## config.mk

```make
export PLATFORM = ihp-sg13g2
export DESIGN_NAME = cc_row_shifter
export DESIGN_NICKNAME = d
export VERILOG_FILES = /design/src/rtl/cc_row_shifter_pkg.sv /design/src/rtl/cc_row_shifter_tick.sv /design/src/rtl/cc_row_shifter.sv
export SDC_FILE = /design/constraint.sdc
export NUM_CORES = 1
export LEC_CHECK = 0
export CELL_PAD_IN_SITES_DETAIL_PLACEMENT = 1
export CELL_PAD_IN_SITES_GLOBAL_PLACEMENT = 1
export CORE_AREA = 20 20 83 86
export DETAILED_ROUTE_END_ITERATION = 16
export DIE_AREA = 0 0 103 106
export DONT_BUFFER_PORTS = 1
export HOLD_SLACK_MARGIN = 0.08
export PLACE_DENSITY_LB_ADDON = 0.1
export SLEW_MARGIN = 15
export SYNTH_ARGS = -nofsm -noshare
export SYNTH_HDL_FRONTEND = slang
export SYNTH_SLANG_ARGS = --single-unit
```

## constraint.sdc

```tcl
create_clock -name CC_ROW_SHIFTER_CLOCK_50 -period 0.95 [get_ports CC_ROW_SHIFTER_CLOCK_50]
set_input_delay 0.285 -clock CC_ROW_SHIFTER_CLOCK_50 [delete_from_list [all_inputs] [get_ports CC_ROW_SHIFTER_CLOCK_50]]
set_output_delay 0.285 -clock CC_ROW_SHIFTER_CLOCK_50 [all_outputs]
set_load 0.02 [all_outputs]
```

## src/rtl/cc_row_shifter_pkg.sv

```systemverilog
// Shared definitions for the row shifter: FSM state codes, default geometry
// and rotate direction codes.
package cc_row_shifter_pkg;

  typedef enum logic [1:0] {
    IDLE  = 2'b00,
    RUN   = 2'b01,
    PAUSE = 2'b10,
    HIT   = 2'b11
  } rowState_t;

  localparam int          DEFAULT_DATAWIDTH = 8;
  localparam int          DEFAULT_TICKS     = 4;
  localparam logic [7:0]  DEFAULT_INIT      = 8'b00000001;

  localparam logic DIR_LEFT  = 1'b0;
  localparam logic DIR_RIGHT = 1'b1;

endpackage

```

## src/rtl/cc_row_shifter_tick.sv

```systemverilog
// Tick prescaler: counts enabled cycles and flags the terminal count, after
// which it wraps to zero on its own.
module cc_tick_prescaler #(
  parameter int TICKS = 4
) (
  input  logic clk,
  input  logic resetN,
  input  logic clear,
  input  logic countEn,
  output logic terminal
);

  localparam int CW = $clog2(TICKS);
  localparam logic [CW-1:0] LAST = CW'(TICKS - 1);

  logic [CW-1:0] count;

  assign terminal = countEn && (count == LAST);

  always_ff @(posedge clk) begin
    if (!resetN || clear) begin
      count <= '0;
    end else if (countEn) begin
      count <= terminal ? '0 : count + 1'b1;
    end
  end

endmodule

```

## src/rtl/cc_row_shifter.sv

```systemverilog
// Rotating row register with a run/pause/hit FSM; the row is rotated once per
// prescaler period and frozen when the downstream nest checker reports a match.
module cc_row_shifter
  import cc_row_shifter_pkg::*;
#(
  parameter int ROWSHIFTER_DATAWIDTH = DEFAULT_DATAWIDTH,
  parameter int ROWSHIFTER_TICKS     = DEFAULT_TICKS,
  parameter logic [ROWSHIFTER_DATAWIDTH-1:0] ROWSHIFTER_INIT =
    ROWSHIFTER_DATAWIDTH'(DEFAULT_INIT)
) (
  input  logic                            CC_ROW_SHIFTER_CLOCK_50,
  input  logic                            CC_ROW_SHIFTER_RESET_InLow,
  input  logic                            CC_ROW_SHIFTER_load_InLow,
  input  logic [ROWSHIFTER_DATAWIDTH-1:0] CC_ROW_SHIFTER_data_InBUS,
  input  logic                            CC_ROW_SHIFTER_dir_In,
  input  logic                            CC_ROW_SHIFTER_enable_In,
  input  logic                            CC_ROW_SHIFTER_nest_InLow,
  output logic [ROWSHIFTER_DATAWIDTH-1:0] CC_ROW_SHIFTER_data_OutBUS,
  output logic                            CC_ROW_SHIFTER_step_Out,
  output logic                            CC_ROW_SHIFTER_hit_Out,
  output logic [1:0]                      CC_ROW_SHIFTER_state_OutBUS
);

  localparam int W = ROWSHIFTER_DATAWIDTH;

  logic            clk;
  logic            resetN;
  logic            loadN;
  logic            nestN;
  rowState_t       state;
  rowState_t       nextState;
  logic [W-1:0]    row;
  logic [W-1:0]    rotated;
  logic            stepReg;
  logic            hitReg;
  logic            countEn;
  logic            shiftNow;

  assign clk    = CC_ROW_SHIFTER_CLOCK_50;
  assign resetN = CC_ROW_SHIFTER_RESET_InLow;
  assign loadN  = CC_ROW_SHIFTER_load_InLow;
  assign nestN  = CC_ROW_SHIFTER_nest_InLow;

  // Counting only happens in a RUN cycle that stays in RUN; a load or a match wins over a tick.
  assign countEn = (state == RUN) && CC_ROW_SHIFTER_enable_In && nestN && loadN;

  cc_tick_prescaler #(
    .TICKS(ROWSHIFTER_TICKS)
  ) uPrescaler (
    .clk     (clk),
    .resetN  (resetN),
    .clear   (!loadN),
    .countEn (countEn),
    .terminal(shiftNow)
  );

  assign rotated = (CC_ROW_SHIFTER_dir_In == DIR_LEFT) ? {row[W-2:0], row[W-1]}
                                                       : {row[0], row[W-1:1]};

  always_ff @(posedge clk) begin
    if (!resetN) begin
      state <= IDLE;
    end else begin
      state <= nextState;
    end
  end

  always_comb begin
    nextState = state;
    if (!loadN) begin
      nextState = IDLE;
    end else begin
      case (state)
        IDLE:  if (CC_ROW_SHIFTER_enable_In) nextState = RUN;
        RUN: begin
          if (!nestN)                         nextState = HIT;
          else if (!CC_ROW_SHIFTER_enable_In) nextState = PAUSE;
        end
        PAUSE: begin
          if (!nestN)                        nextState = HIT;
          else if (CC_ROW_SHIFTER_enable_In) nextState = RUN;
        end
        HIT:     nextState = HIT;
        default: nextState = IDLE;
      endcase
    end
  end

  always_ff @(posedge clk) begin
    if (!resetN) begin
      row     <= ROWSHIFTER_INIT;
      stepReg <= 1'b0;
      hitReg  <= 1'b0;
    end else if (!loadN) begin
      row     <= CC_ROW_SHIFTER_data_InBUS;
      stepReg <= 1'b0;
      hitReg  <= 1'b0;
    end else begin
      stepReg <= shiftNow;
      if (shiftNow) begin
        row <= rotated;
      end
      if ((state == RUN || state == PAUSE) && !nestN) begin
        hitReg <= 1'b1;
      end
    end
  end

  assign CC_ROW_SHIFTER_data_OutBUS  = row;
  assign CC_ROW_SHIFTER_step_Out     = stepReg;
  assign CC_ROW_SHIFTER_hit_Out      = hitReg;
  assign CC_ROW_SHIFTER_state_OutBUS = state;

endmodule
```

### After elaboration in Yosys (flattened, before gate mapping)

Cells that the tools add are included.

| storage, ports and cells | value |
|---|---|
| logic and storage cells | 33 |
| flip-flop bits (word level) | 14 |

| operators by class | value |
|---|---|
| multiplexer cells | 9 |
| eq/ne operators | 6 |
| reductions and logical operators | 12 |
| $add $sub $neg | 1 |

Operators by type and width:

| kind | count |
|---|---|
| 2-to-1 mux 8 bit | 3 |
| 2-to-1 mux 2 bit | 5 |
| case mux 2 bit (4 select lines) | 1 |
| equality test 2 bit, second input constant | 3 |
| logical AND 1 bit | 5 |
| logical NOT 1 bit | 3 |
| inequality test 3 bit, second input constant | 1 |
| adder 2 x 1 -> 2 bit, second input constant | 1 |
| equality test 2 x 1 -> 1 bit, second input constant | 1 |
| logical NOT 2 bit | 1 |
| logical OR 1 bit | 2 |
| inequality test 2 x 1 -> 1 bit, second input constant | 1 |
| AND reduction 2 bit | 1 |

### Longest topological paths before layout

Gate-level depths: netlist (run 1).

| depth | value |
|---|---|
| depth after elaboration | 7 |
| depth in mapped cells | 5 |
| depth with buffers taken out | 4 |

### By module

Synthesis (run 1) repeated with hierarchy kept, for this count alone.

| second synthesis, totals | value |
|---|---|
| cells, all modules | 94 |
| area, all modules | 1449.4 µm² |

By module, submodules not included:

| module | times used | cells each | area each (µm²) | sequential area each (µm²) |
|---|---|---|---|---|
| cc_row_shifter | 1 | 84 | 1268.0 | 587.9 |
| cc_tick_prescaler | 1 | 10 | 181.4 | 98.0 |

### Worst setup path before layout (run 1)

Ideal clock, no wire load.

| timing | value |
|---|---|
| path type | input -> register |
| start | input port CC_ROW_SHIFTER_enable_In |
| end | register row[0] (netlist: CC_ROW_SHIFTER_data_OutBUS[0]) |
| stages on the path | 5 |
| data required time | 813 ps |
| setup slack | 44 ps |
| arrival | 769 ps |
| setup time | 137 ps |
| path buffers | 1 |
| cell sequence | nand4_1 > or2_1 > buf_4 > nand3_1 > nand4_1 |

| between the ends | value |
|---|---|
| cells in the longest elaborated chain, start to end | 5 |

Ends and longest elaborated chain:

| what | line | text |
|---|---|---|
| start: declaration | cc_row_shifter.sv:16 | `input logic CC_ROW_SHIFTER_enable_In,` |
| logical AND 1 bit (3 in a row) | cc_row_shifter.sv:45 | `assign countEn = (state == RUN) && CC_ROW_SHIFTER_enable_In && nestN && loadN;` |
| logical AND 1 bit | cc_row_shifter_tick.sv:18 | `assign terminal = countEn && (count == LAST);` |
| inequality test 2 x 1 -> 1 bit (no source line) | -- |  |
| end signal: assignment | cc_row_shifter.sv:95 | `row <= CC_ROW_SHIFTER_data_InBUS;` |
| end signal: assignment | cc_row_shifter.sv:101 | `row <= rotated;` |
| end: declaration | cc_row_shifter.sv:32 | `logic [W-1:0] row;` |

No other way between the ends.
A chain may end at the register's enable or synchronous reset.

### Worst setup path in the final report (run 1)

| timing | value |
|---|---|
| start | register uPrescaler.count[1] |
| end | register row[2] (netlist: CC_ROW_SHIFTER_data_OutBUS[2]) |

| between the ends | value |
|---|---|
| cells in the longest elaborated chain, start to end | 3 |

Ends and longest elaborated chain:

| what | line | text |
|---|---|---|
| start: declaration | cc_row_shifter_tick.sv:16 | `logic [CW-1:0] count;` |
| start signal: assignment | cc_row_shifter_tick.sv:24 | `count <= terminal ? '0 : count + 1'b1;` |
| equality test 2 bit | cc_row_shifter_tick.sv:18 |  |
| logical AND 1 bit | cc_row_shifter_tick.sv:18 |  |
| inequality test 2 x 1 -> 1 bit (no source line) | -- |  |

No other way between the ends.

==> qor.txt, run 1 <==
Global route hottest layer - Metal2
Crit path launch - uPrescaler.count[1]
Reg-to-reg startpoint - uPrescaler.count[1]
Post-synthesis compound-gate area fraction - 0.0306
RSZ-0062 raised after global routing - yes
Core area - 0.00377 mm²
Share of cells above drive strength 1 - 0.0769
Leak - 132 nW
First-pass GRT wire length - 4440 µm
Post-route minimum period - 0.874 ns
Endpoints failing hold - 0
Most frequent cells in the layout - nand3_1 (16), tiehi (14), dfrbpq_1 (12), nand4_1 (9), mux2_1 (8)
Unique cell type count in the Yosys netlist - 22
DR WL/cell - 26.1 µm
First-pass detailed-route iteration total - 3
Max-fanout violation count - 0
Main combinational cell family by area after synthesis - simple AND/OR/NAND/NOR gates
Post-Synthesis Cell Area - 0.00148 mm²
# setup viols final - 0
Clk Latency, worst-skew pair - 0.17 ns
Data required, critical path - 1.01 ns
FF+latch count, synth - 14
Xor/xnor share of the synthesized area - 0.0196
ANT nets after route - 0
CTS Buf Count - 3
Pin count of the biggest net entering global routing - 20
Synth top area share - 0.463
Pwr Density - 684 mW/mm²
Worst EP arrival - 0.93 ns
I/O Pins - 26
Wl on Metal2 - 1370 µm
Final wirelength - 2710 µm
Worst-path maximum fanout - 8
Clock Sinks - 14
Actual slew at the worst max-slew pin - 0.186 ns
Port buffer count - 0
Vias/cell - 5.87
Synth area leader - dfrbpq_1
Die X - 103 µm
Root Buffer - buf_2
Largest cells by area after synthesis - dfrbpq_1 (46%), mux2_1 (9.8%), nand3_1 (9.8%), nand4_1 (6.6%), nand3b_1 (6.0%)
DIE AREA - 0.0109 mm²
Initial Util - 0.392
Max-Cap Viols - 0
Ys Warns - 1
Post-synthesis mux area share - 0.0980
Metal2 usage - 0.0901
Crit end category - flip-flop
Vias - 610
Metal4 routed WL - 0 µm
Hold wc startpoint - CC_ROW_SHIFTER_RESET_InLow
Clock-pin slew on the worst setup and hold paths - 0.08 ns
Syn avg cell area - 16.6 µm²
Most common cell after layout, fill and taps aside - nand3_1
Utilization after layout - 0.419
Synthesized instance count - 89
Final net count - 120
Fmax - 1140 MHz
Gr usage total - 0.0377
CTS tree - built
Vias in the first global route - 667
Worst Skew - 0.00106 ns
Residual DRC - 0
GR Util Metal4 - 0
Global route overflow - 0
Die H - 106 µm
Pwr Total - 1.08 mW
DRT iter0 DRCs - 10
H-Tree Depth - 1
DP HPWL - 2210 µm
Seq/Total Area, Yosys - 0.463
Row count - 16
Maximum root-to-sink buffer count - 2
Initial antenna violation count - 0
GRT Metal3 Usage - 0.0642
Setup CP Type - flip-flop to flip-flop
Post-CTS Hold Fix Bufs - 0
Final Max Tran Viols - 0
Hold WC Path Type - input port to flip-flop
Tap cells - 0
Max-slew headroom - 0.926
Status - completed
Synth-to-Final Area Change - 6.74%
Crit start category - flip-flop
Gp weighted congestion - 0.497
Max rail drop VDD - 5.60 mV
Diode count - 0
WL Metal3 - 1350 µm
# fillers - 267
Fin crit share - 0.920
Synthesized-area fraction occupied by and/or/nand/nor cells - 0.328
## critical path, cell delays in order, from the launching register on
cell,delay (ns)
dfrbpq_2,0.21
nand4_1,0.13
buf_1,0.10
nor2_2,0.13
nand3_1,0.14
nand3_1,0.06
## layout make-up
cell class	instances	area, µm²	share of cell area
tie cells	14	102	0.0643
repair buffers	6	45.4	0.0287
clock buffers	3	27.2	0.0172
flip-flops and latches	14	689	0.436
inverters	2	10.9	0.00689
multi-input cells	65	706	0.447
## layer usage
layer	share of wire	up-vias
Metal5	0	-
Metal4	0	0
Metal3	0.50	0
Metal2	0.50	268
Metal1	-	342
## synth_stat cells (all sizes together)
| master | number |
|---|---|
| dfrbpq | 14 |
| inv | 2 |
| nand2 | 3 |
| nand4 | 9 |
| nand3 | 16 |
| nor2 | 7 |
| a21oi | 3 |
| buf | 7 |
| or2 | 1 |
| and2 | 1 |
| nand3b | 7 |
| nand2b | 4 |
| nor3 | 1 |
| xnor2 | 2 |
| o21ai | 2 |
| tiehi | 1 |
| nor2b | 1 |
| mux2 | 8 |
## path summary, 6_finish.rpt
path                              endpoint  slack [ns]  cells after the start
max reg2reg  CC_ROW_SHIFTER_data_OutBUS[2]        0.08                      5
min          CC_ROW_SHIFTER_data_OutBUS[0]        0.20                      1
max          CC_ROW_SHIFTER_data_OutBUS[2]        0.08                      5
min reg2reg            uPrescaler.count[1]        0.34                      2
## registers in the layout (all words and copies together) (netlist names)
name and flops:
CC_ROW_SHIFTER_data_OutBUS 8, CC_ROW_SHIFTER_hit_Out 1, CC_ROW_SHIFTER_state_OutBUS 2, CC_ROW_SHIFTER_step_Out 1
uPrescaler.count 2
## cell families after synthesis
group / count (synthesis)
and+or+nand+nor: 50
buffers and inverters: 9
DFF: 14
muxes: 8
other: 1
AOI/OAI and AO/OA: 5
xor gates and xnor gates: 2
## timing repair
item	4_1_cts	5_1_grt
resized for setup	0	3
setup buffers	0	0
setup endpoints to repair	0	8
## stage by stage
step | hold slack [ns] | TNS, ns | cell area, µm² | std cells | setup WS (ns)
3_3_place_gp | 0.315 | -0.0523 | 1550 | 101 | -0.0218
3_5_place_dp | 0.316 | -0.0349 | 1550 | 101 | -0.0196
6_report | 0.196 | 0 | 1580 | 104 | 0.0759
4_1_cts | 0.203 | 0 | 1570 | 104 | 0.0469
5_1_grt | 0.197 | -0.0361 | 1580 | 104 | -0.0230
2_1_floorplan | 0.299 | 0 | 1570 | 102 | 0.0438
## power breakdown
group	internal (mW)	switching [mW]
Sequential	0.812	0.0262
Clock	0.0637	0.114
Combinational	0.0367	0.0290
(Power assumes the default switching activity.)
==> run 2, diff against run 1 <==
--- a/config.mk
+++ b/config.mk
@@ -7,9 +7,9 @@
 export LEC_CHECK = 0
 export CELL_PAD_IN_SITES_DETAIL_PLACEMENT = 1
 export CELL_PAD_IN_SITES_GLOBAL_PLACEMENT = 1
-export CORE_AREA = 20 20 83 86
+export CORE_AREA = 18 18 81 84
 export DETAILED_ROUTE_END_ITERATION = 16
-export DIE_AREA = 0 0 103 106
+export DIE_AREA = 0 0 99 102
 export DONT_BUFFER_PORTS = 1
 export HOLD_SLACK_MARGIN = 0.08
 export PLACE_DENSITY_LB_ADDON = 0.1
==> qor.txt, run 2 (synthesized netlist as in run 1, its figures left out) <==
Global route hottest layer - Metal2
Hold WC Path Type - input port to flip-flop
Critical path's slowest cell - dfrbpq_2
Final wirelength - 2920 µm
Worst-path maximum fanout - 7
Pin count of the biggest net entering global routing - 20
Most frequent cells in the layout - nand3_1 (16), tiehi (14), dfrbpq_1 (12), nand4_1 (9), mux2_1 (8)
Vias - 623
Clock-pin slew on the worst setup and hold paths - 0.09 ns
CTS Buf Count - 3
Gp weighted congestion - 0.491
Top Family by Delay on Critical Path - simple AND/OR/NAND/NOR gates
Most common cell after layout, fill and taps aside - nand3_1
CTS tree - built
Root Buffer - buf_2
# setup viols final - 0
Crit end category - flip-flop
Status - completed
CP Buf/Inv Count - 1
Global route overflow - 0
Cell Count Post-Placement - 99
Max rail drop VDD - 2.54 mV
Vias/cell - 6.05
Setup CP Type - flip-flop to flip-flop
Row count - 17
Fmax - 1150 MHz
Crit start category - flip-flop
Core area - 0.00401 mm²
Worst EP arrival - 0.93 ns
Critical path cell sequence - nand2b_2, or2_1, buf_4, nand4_1, nand3_1
Initial Util - 0.369
Max-fanout violation count - 0
H-Tree Depth - 1
Data required, critical path - 1.01 ns
Clock Sinks - 14
GR Util Metal4 - 0
Final Max Tran Viols - 0
Setup TNS - 0 ns
DRT iter0 DRCs - 24
Register area - 689 µm²
GRT Metal3 Usage - 0.0635
Diode count - 0
Die X - 99 µm
Multi-input gate area in the final layout - 706 µm²
Max incr delay on CP - 0.24 ns
Final Instance Count excl. Fillers - 103
Metal2 usage - 0.107
Number of flip-flops under the largest register name - 8
First-pass detailed-route iteration total - 3
Pwr Density - 684 mW/mm²
Max-Cap Viols - 0
Residual DRC - 0
Actual slew at the worst max-slew pin - 0.181 ns
DIE AREA - 0.0101 mm²
Leak - 147 nW
DP HPWL - 2240 µm
ANT nets after route - 0
Worst Skew - 0.0111 ns
Maximum root-to-sink buffer count - 2
Hold Worst Slack - 0.201 ns
Clk Latency, worst-skew pair - 0.18 ns
# fillers - 285
Post-route minimum period - 0.871 ns
Utilization after layout - 0.398
Synth-to-Final Area Change - 7.72%
DR WL/cell - 28.3 µm
Fin crit share - 0.917
Vias in the first global route - 659
Initial antenna violation count - 0
Die H - 102 µm
Share of cells above drive strength 1 - 0.0874
I/O Pins - 26
Max-slew headroom - 0.928
Post-CTS Hold Fix Bufs - 0
Endpoints failing hold - 0
Gr usage total - 0.0415
Tap cells - 0
Port buffer count - 0
First-pass GRT wire length - 4520 µm
Final net count - 119
[run 2: cell type report]
type	count	share of cell area
clock buffer	3	0.0171
sequential	14	0.432
inverter	2	0.00683
multi-input combinational	65	0.443
timing repair buffer	5	0.0375
tie	14	0.0637
[run 2: metrics by stage]
stage	cell area, µm²	total power [mW]	setup slack (ns)
after floorplan	1570	0.924	0.0438
after global placement	1560	0.923	-0.00559
after detailed placement	1560	0.924	-0.0241
after CTS	1580	1.10	0.0199
after global routing	1590	1.13	-0.000672
final	1590	1.09	0.0790
[run 2: repair_timing]
item / CTS / global route
hold endpoints to repair: 0 / 0
resized for setup: 0 / 2
endpoints found under the setup margin: 0 / 7
setup buffers: 0 / 1
[run 2: routing by layer]
layer / vias up / routed length, µm
Metal3: 2 / 1280
Metal1: 343 / -
Metal5: - / 0
Metal2: 278 / 1630
Metal4: 0 / 4
[run 2: final timing paths]
path / to / slack [ns] / cells past startpoint / from
setup / recovery: CC_ROW_SHIFTER_data_OutBUS[3] / 0.08 / 5 / CC_ROW_SHIFTER_state_OutBUS[0]
hold / removal: CC_ROW_SHIFTER_data_OutBUS[0] / 0.20 / 1 / CC_ROW_SHIFTER_RESET_InLow
setup reg to reg: CC_ROW_SHIFTER_data_OutBUS[3] / 0.08 / 5 / CC_ROW_SHIFTER_state_OutBUS[0]
hold reg to reg: uPrescaler.count[1] / 0.34 / 2 / uPrescaler.count[1]
[run 2: worst reg2reg max path, stage by stage, from the launching register on]
cell	delay [ns]
dfrbpq_2	0.24
nand2b_2	0.11
or2_1	0.16
buf_4	0.11
nand4_1	0.05
nand3_1	0.08
[run 2: report_power, final]
part	internal [mW]	switching, mW
clock network	0.0639	0.120
logic	0.0367	0.0289
registers	0.811	0.0289
==> run 3, diff against run 2 <==
--- a/config.mk
+++ b/config.mk
@@ -8,6 +8,7 @@
 export CELL_PAD_IN_SITES_DETAIL_PLACEMENT = 1
 export CELL_PAD_IN_SITES_GLOBAL_PLACEMENT = 1
 export CORE_AREA = 18 18 81 84
+export CTS_BUF_LIST = sg13g2_buf_8
 export DETAILED_ROUTE_END_ITERATION = 16
 export DIE_AREA = 0 0 99 102
 export DONT_BUFFER_PORTS = 1
==> qor.txt, run 3 (synthesized netlist as in run 1, its figures left out) <==
DR WL/cell - 27.6 µm
Cell mode on critical path - nand4_1
Data required, critical path - 0.95 ns
Die H - 102 µm
Leak - 143 nW
Global route overflow - 0
Fmax - 1130 MHz
Final Max Tran Viols - 0
Setup CP Type - flip-flop to flip-flop
Clock-pin slew on the worst setup and hold paths - 0.03 ns
First-pass detailed-route iteration total - 4
CTS tree - built
DIE AREA - 0.0101 mm²
Share of cells above drive strength 1 - 0.0660
Critical path's slowest cell - dfrbpq_1
Crit end category - flip-flop
Worst EP arrival - 0.89 ns
Clock Sinks - 14
Status - completed
CTS Buf Count - 3
Post-CTS Hold Fix Bufs - 0
Diode count - 0
First-pass GRT wire length - 4510 µm
Worst-path maximum fanout - 7
Vias in the first global route - 657
Register area - 686 µm²
Critical path cell sequence - nand4_1, or2_1, buf_4, nand4_1, nand3_1
Hold Worst Slack - 0.249 ns
# fillers - 288
Synth-to-Final Area Change - 11.9%
Gp weighted congestion - 0.491
Final Cell Area - 0.00166 mm²
Most common cell after layout, fill and taps aside - nand3_1
H-Tree Depth - 1
Endpoints failing hold - 0
Initial antenna violation count - 0
Vias/cell - 5.89
Port buffer count - 0
Max-slew headroom - 0.930
Setup TNS - 0 ns
Core area - 0.00401 mm²
Max-Cap Viols - 0
Final net count - 122
Most frequent cells in the layout - nand3_1 (16), dfrbpq_1 (14), tiehi (14), nand4_1 (9), mux2_1 (8)
DP HPWL - 2240 µm
Max rail drop VDD - 4.59 mV
Pin count of the biggest net entering global routing - 20
Tap cells - 0
Vias - 624
Residual DRC - 0
Post-route minimum period - 0.885 ns
Final wirelength - 2920 µm
Number of flip-flops under the largest register name - 8
DRT iter0 DRCs - 31
I/O Pins - 26
Fin crit share - 0.931
Dpl cell area - 0.00156 mm²
Max-fanout violation count - 0
Crit start category - flip-flop
Row count - 17
Maximum root-to-sink buffer count - 2
Gr usage total - 0.0416
Worst Skew - 0.00244 ns
Clk Latency, worst-skew pair - 0.13 ns
Actual slew at the worst max-slew pin - 0.176 ns
# setup viols final - 0
ANT nets after route - 0
Root Buffer - buf_8
Hold WC Path Type - input port to flip-flop
Pwr Density - 775 mW/mm²
Multi-input gate area in the final layout - 706 µm²
Max incr delay on CP - 0.20 ns
Die X - 99 µm
CP Buf/Inv Count - 1
Initial Util - 0.369
Top Family by Delay on Critical Path - simple AND/OR/NAND/NOR gates
-- run 3: changes by cell type in the layout (fill, tap and decap cells not counted) --
cell	before	now
buf_8	1	4
buf_2	3	0
buf_1	3	6
dfrbpq_2	2	0
dfrbpq_1	12	14
-- run 3: cell type report --
| cell class | instances | share of cell area |
|---|---|---|
| Clock buffer | 3 | 0.0427 |
| Inverter | 2 | 0.00657 |
| Multi-Input combinational cell | 65 | 0.426 |
| Sequential cell | 14 | 0.414 |
| Tie cell | 14 | 0.0613 |
| Timing Repair Buffer | 8 | 0.0493 |
-- run 3: what timing repair did --
| action | in CTS | in global routing |
|---|---|---|
| gates resized for setup | 0 | 0 |
| setup buffers | 0 | 4 |
| setup endpoints to repair | 0 | 6 |
-- run 3: stage by stage --
| step | total power [mW] | instances | worst slack (ns) | utilization |
|---|---|---|---|---|
| 2_1_floorplan | 0.924 | 102 | 0.0438 | - |
| 3_3_place_gp | 0.923 | 99 | -0.00559 | 0.388 |
| 3_5_place_dp | 0.924 | 99 | -0.0241 | 0.388 |
| 4_1_cts | 1.30 | 102 | 0.0403 | 0.406 |
| 5_1_grt | 1.33 | 106 | -0.0168 | 0.413 |
| 6_report | 1.28 | 106 | 0.0655 | 0.413 |
-- run 3: power by group --
part | internal [mW] | total [mW] | switching [mW]
registers | 0.821 | 0.850 | 0.0288
clock network | 0.233 | 0.366 | 0.133
logic | 0.0381 | 0.0676 | 0.0294
-- run 3: worst paths after layout --
check	cells after the start	startpoint	end	slack [ns]
worst min-delay path	1	CC_ROW_SHIFTER_RESET_InLow	CC_ROW_SHIFTER_data_OutBUS[0]	0.25
worst min register to register	2	uPrescaler.count[1]	uPrescaler.count[1]	0.33
worst max register to register	5	uPrescaler.count[0]	CC_ROW_SHIFTER_data_OutBUS[3]	0.07
worst max-delay path	5	uPrescaler.count[0]	CC_ROW_SHIFTER_data_OutBUS[3]	0.07
-- run 3: per-layer routing --
layer | wire length [µm] | share of wire | global-route usage
Metal2 | 1650 | 0.56 | 0.107
Metal3 | 1270 | 0.44 | 0.0635
Metal4 | 0 | 0 | 0
Metal5 | 0 | 0 | 0
